## src/rtl/ring_tdm_arbiter.sv

```systemverilog
// ring_tdm_arbiter: two requesters (domain 0 / domain 1) share one ring link
// through a fixed time-division schedule. Each domain owns a 2-entry FIFO.
// The link only ever serves the queue of the domain owning the current slot,
// so neither domain can influence the timing seen by the other.
module ring_tdm_arbiter #(
  parameter int p_nbits       = 32,
  parameter int p_slot_cycles = 4
) (
  input  logic               clk,
  input  logic               reset,
  input  logic               in0_val,
  output logic               in0_rdy,
  input  logic [p_nbits-1:0] in0_msg,
  input  logic               in1_val,
  output logic               in1_rdy,
  input  logic [p_nbits-1:0] in1_msg,
  output logic               out_val,
  input  logic               out_rdy,
  output logic [p_nbits-1:0] out_msg,
  output logic               out_domain,
  output logic [7:0]         slot_cnt
);

  logic               dom;
  logic [7:0]         cnt_r;
  logic [1:0]         q_cnt  [2];
  logic [p_nbits-1:0] q_data [2][2];
  logic [1:0]         val_in;
  logic [p_nbits-1:0] msg_in [2];
  logic [1:0]         enq;
  logic [1:0]         deq;
  logic [1:0]         rdy;

  // Handshake decode. All outputs are driven from registered state plus
  // out_rdy only; nothing from the input side reaches out_msg/out_val
  // combinationally. Reset forces the idle view (no valid, ready asserted)
  // while no handshake is allowed to take effect.
  always_comb begin
    val_in    = {in1_val, in0_val};
    msg_in[0] = in0_msg;
    msg_in[1] = in1_msg;
    out_val   = reset && (q_cnt[dom] != 2'd0);
    out_msg   = out_val ? q_data[dom][0] : '0;
    enq       = '0;
    deq       = '0;
    rdy       = '0;
    for (int d = 0; d < 2; d++) begin
      deq[d] = out_val && out_rdy && (dom == 1'(d));
      rdy[d] = !reset || (q_cnt[d] != 2'd2) || deq[d];
      enq[d] = reset && val_in[d] && rdy[d];
    end
  end

  assign in0_rdy    = rdy[0];
  assign in1_rdy    = rdy[1];
  assign out_domain = dom;
  assign slot_cnt   = cnt_r;

  // Control state: free-running slot schedule and queue occupancies.
  always_ff @(posedge clk) begin
    if (!reset) begin
      cnt_r    <= '0;
      dom      <= 1'b0;
      q_cnt[0] <= '0;
      q_cnt[1] <= '0;
    end else begin
      if (cnt_r == 8'(p_slot_cycles - 1)) begin
        cnt_r <= '0;
        dom   <= ~dom;
      end else begin
        cnt_r <= cnt_r + 8'd1;
      end
      for (int d = 0; d < 2; d++) begin
        case ({enq[d], deq[d]})
          2'b10:   q_cnt[d] <= q_cnt[d] + 2'd1;
          2'b01:   q_cnt[d] <= q_cnt[d] - 2'd1;
          default: q_cnt[d] <= q_cnt[d];
        endcase
      end
    end
  end

  // Queue storage: entry 0 is always the head; a dequeue shifts entry 1 down.
  always_ff @(posedge clk) begin
    for (int d = 0; d < 2; d++) begin
      if (enq[d] && deq[d]) begin
        if (q_cnt[d] == 2'd2) begin
          q_data[d][0] <= q_data[d][1];
          q_data[d][1] <= msg_in[d];
        end else begin
          q_data[d][0] <= msg_in[d];
        end
      end else if (enq[d]) begin
        q_data[d][q_cnt[d][0]] <= msg_in[d];
      end else if (deq[d]) begin
        q_data[d][0] <= q_data[d][1];
      end
    end
  end

  // Simulation check: handshake controls must be known outside reset.
  always @(posedge clk) begin
    if (reset === 1'b1)
      assert (!$isunknown({in0_val, in1_val, out_rdy}))
        else $error("ring_tdm_arbiter: X on in0_val/in1_val/out_rdy");
  end

endmodule

```

## config.mk

```make
export PLATFORM = asap7
export DESIGN_NAME = ring_tdm_arbiter
export DESIGN_NICKNAME = d
export VERILOG_FILES = /design/src/rtl/ring_tdm_arbiter.sv
export SDC_FILE = /design/constraint.sdc
export NUM_CORES = 1
export LEC_CHECK = 0
export CAP_MARGIN = 20
export CORE_ASPECT_RATIO = 1.2
export CORE_MARGIN = 0.75
export CORE_UTILIZATION = 40
export CORNER = BC
export CTS_CLUSTER_SIZE = 16
export DETAILED_ROUTE_END_ITERATION = 16
export DONT_BUFFER_PORTS = 1
export SETUP_SLACK_MARGIN = 40.0
export SLEW_MARGIN = 20
export SYNTH_ARGS = -nofsm -noshare
export SYNTH_HDL_FRONTEND = slang
export SYNTH_SLANG_ARGS = --single-unit
```

## constraint.sdc

```tcl
# times in ps, capacitances in fF
create_clock -name clk -period 240 [get_ports clk]
set_clock_uncertainty 5 [all_clocks]
set_input_delay 48 -clock clk [delete_from_list [all_inputs] [get_ports clk]]
set_output_delay 48 -clock clk [all_outputs]
set_load 0.5 [all_outputs]
```

* After elaboration in Yosys (flattened, before gate mapping)
Memory sizes are Yosys's and may differ from the RTL's. A register that Yosys moved wholly into a read port is not among the register bits. Index checks and enable logic that the tools add are counted.
Storage, ports and cells: register bits after elaboration 9, RAM bits 132, output and inout port bits 44, memories 2
Operators by class: add/subtract/negate cells 5, order comparisons 4, equal/unequal tests 9, muxes and demuxes 254, bitwise logic cells 204, reductions and logical operators 21
Memories:
- q_data | words 2, width 64, read ports 3, clocked after memory_dff 1, write ports 2, line 27 | logic [p_nbits-1:0] q_data [2][2];
- q_cnt | words 2, width 2, read ports 3, clocked after memory_dff 1, write ports 2, line 26 | logic [1:0] q_cnt [2];
Operator list (count):
- $mux W1 | 239
- $or A1 B1 Y1 | 200
- $mux W32 | 5
- $mux W64 | 2
- $demux W32 S1 | 2
- $logic_and A1 B1 Y1 | 12
- $mux W2 | 6
- $add A8 B1 Y8 const B | 1
- $eq A2 B2 Y1 const B | 4
- $eq A8 B2 Y1 const B | 1
- $reduce_or A2 Y1 | 3
- $add A2 B1 Y2 const B | 2
- $eq A2 B1 Y1 const B | 2
- $ge A2 B2 Y1 const B | 2
- $logic_or A1 B1 Y1 | 4
- $lt A2 B1 Y1 const B | 2
- $ne A2 B2 Y1 const B | 2
- $not A1 Y2 | 2
- $sub A2 B1 Y2 const B | 2
- $not A1 Y1 | 2
- $reduce_bool A2 Y1 | 1
- $logic_not A1 Y1 | 1

* Logic depth before layout (Yosys ltp)
word-level depth 13, mapped depth 9

* Worst setup path before layout
OpenSTA, ideal clock, no wires.
kind input -> register, from in reset, to mem q_data[0][10] in the netlist's numbering, arrival time 205.7 ps, required time 220.0 ps, path slack 14.3 ps, stages 8, path buffers 3, cell sequence BUFx6f AND3x1 OA211x2 BUFx6f OR4x2 NAND2x2 BUFx6f AO21x2
RTL lines:
- start, declared | line 10 | input logic reset,
- end, declared | line 27

==> flow_summary.json <==
{
  "num-fill-cells": 1185,
  "hp-class": "in -> reg",
  "cp_slowest_cell": "DFFHQNx2",
  "hpwl_um": 1363,
  "nNetsFinal": 975,
  "async_reset_ff_share_pct": 0,
  "clockBufferDepth": 2,
  "start_util_pct": 40.49,
  "cts-root-buf": "BUFx4",
  "cp-end-kind": "output port",
  "yosysSeqAreaShare_pct": 43.51,
  "synth.most_common_cell": "DFFHQNx1",
  "vias": 7304,
  "core_um2": 235.0,
  "synth_area_um2": 95.16,
  "htree_levels": 4,
  "area_growth_syn_to_layout_pct": 26.37,
  "cp.arrival_ps": 208,
  "crit_chain": "AND3x1, AO211x2, INVx4, BUFx4f, OA211x2",
  "violations": "negative setup slack",
  "yosys_warnings": 1,
  "routed_wl_um": 2288,
  "wl_m4_um": 208,
  "final_cell_count_no_fill": 1042,
  "route.layer.m2.wl_um": 908,
  "postLayoutCellArea_um2": 120.3,
  "drt_first_pass_iters": 6,
  "postSynthAreaPerCell_um2": 0.1284,
  "seqCellArea_um2": 41.44,
  "m3_length_um": 1108,
  "grt_first_pass_wirelength_um": 3417,
  "synth_top_cell_by_area": "DFFHQNx1",
  "synth_ff_type": "DFFHQNx1",
  "setup_ws_ps": -21.24,
  "power_density_nw_per_um2": 30600,
  "grt_setup_unrepaired": "true",
  "drt_iter0_drc": 239,
  "criticalPathCategory": "reg -> out",
  "min_from": "in1_msg[4]",
  "ir_drop_mv": 8.797,
  "drv_slew": 0,
  "synth_area_leaders": "DFFHQNx1 (44%), NAND2x1 (6.8%), AO21x1 (6.6%)",
  "max_freq_mhz": 3828,
  "cp_slowest_stage_delay_ps": 44,
  "io_buffers": 0,
  "placementRows": 62,
  "numCtsBuffers": 17,
  "max_cap_viol_count": 0,
  "synth_top_area_share_pct": 43.51,
  "finalSetupViolations": 34,
  "insertion_delay_ps": 63,
  "syn-num-nets": 810,
  "dp.cells": 835,
  "worstSetupStartpointType": "flip-flop",
  "crit_path_max_fanout": 11,
  "required_ps": 187,
  "worstMarginPinSlew_ps": 45.83,
  "hold_viol": 0,
  "grt_usage_pct": 9.314,
  "netlist_instances": 741,
  "outcome": "complete, but fails checks",
  "cts_tree": "done",
  "n_antenna_cell": 0,
  "multi_input_comb_area_um2": 44.12,
  "p_leak_nw": 80.23,
  "gp_congestion": 0.5828,
  "grt_max_degree": 33,
  "yosys-top-cells-count": "DFFHQNx1 (142), INVx1 (113), NAND2x1 (74)",
  "drc": 0,
  "setup_tns_ps": -556.6,
  "postRouteAntennaNets": 0,
  "fin_crit_sh_pct": 108.9,
  "io_pins": 113,
  "place_area_um2": 96.53,
  "gr-total-overflow": 0,
  "die_w_um": 15.58,
  "grt_pass1_vias": 6751,
  "dieArea_um2": 286.6,
  "post_drt_wl_per_cell_um": 2.196,
  "drive_gt1_share_pct": 43.68,
  "slew_headroom_pct": 85.68,
  "clock_sinks": 142,
  "dieHeight_um": 18.40,
  "synth_cell_types": 33,
  "clk_pin_slew_ps": 13,
  "post-route-util_pct": 51.17,
  "ys_ff_latch": 142,
  "period_needed_ps": 261.2,
  "viasPerCell": 7.010
}
state kept, by name, summed over array words and instances, names as in the netlist, named ones only:
register and flops:
out_domain 1, q_cnt 4, slot_cnt 8, q_data 128
cells in the final DEF (no fill, tap or decap), drive strengths merged, types with 4 or more instances in the layout:
cell type and instances:
AND2 12, OA211 35, AND3 71, NAND2 75, AO21 103, OR3 4
XNOR2 4, AO222 32, DFFHQN 142, INV 123, BUF 223, OR4 5
NOR2 36, OA21 34, AND4 6
through the flow:
stage	hold slack [ps]	worst slack [ps]	power [mW]
after floorplan	40.01	16.13	2.451
after global placement	40.85	13.02	2.514
after detailed placement	40.87	9.322	2.527
after CTS	1.704	-23.01	3.633
after global routing	1.978	-27.74	3.780
final	5.866	-21.24	3.680
worst max-delay path, delay by kind of cell, from the launching register on:
family	cells	cell delay, ps
flip-flops	1	44
AO/OA/AOI/OAI	2	49
buffers and inverters	2	31
AND/OR/NAND/NOR	1	20
where the power goes:
group | internal [mW] | switching (mW) | total (mW)
logic | 0.657 | 0.435 | 1.09
clock network | 0.630 | 0.396 | 1.03
registers | 1.38 | 0.180 | 1.56
total | 2.67 | 1.01 | 3.68
layer usage:
metal / up-vias / part of all wire, % / track usage [%]
M7: - / 0 / 0
M6: 0 / 0 / 0
M5: 0 / 2.8 / 2.570
M4: 89 / 9.1 / 2.747
M3: 469 / 48 / 18.40
M2: 3903 / 40 / 21.73
M1: 2843 / - / -
layout make-up:
type / instances / area share (%)
clock buffer: 23 / 4.280
clock inverter: 8 / 0.6305
inverter: 114 / 4.207
multi-input combinational: 430 / 36.69
sequential: 142 / 34.46
tap: 124 / 3.007
timing repair buffer: 200 / 16.65
timing repair inverter: 1 / 0.08487
timing repair:
action,4_1_cts,5_1_grt
pin swaps,9,47
endpoints found under the setup margin,163,164
setup buffers,14,10
endpoints found under the hold margin,137,0
gates cloned,12,11
resized for setup,71,41
hold buffers,129,0
logic make-up after synthesis:
logic type	synth area share [%]
buffers and inverters	10.68
DFF	43.51
AOI/OAI and AO/OA	24.51
xor gates and xnor gates	0.8427
and+or+nand+nor	20.45
path summary, 6_finish.rpt:
check | endpoint | slack (ps) | cells past startpoint
worst min register to register | q_data[1][15] | 42 | 2
worst min-delay path | q_data[1][4] | 6 | 3
worst max register to register | q_data[0][63] | 2 | 11
worst max-delay path | out_msg[14] | -21 | 5
No activity file was read; power rests on OpenSTA's default activity.
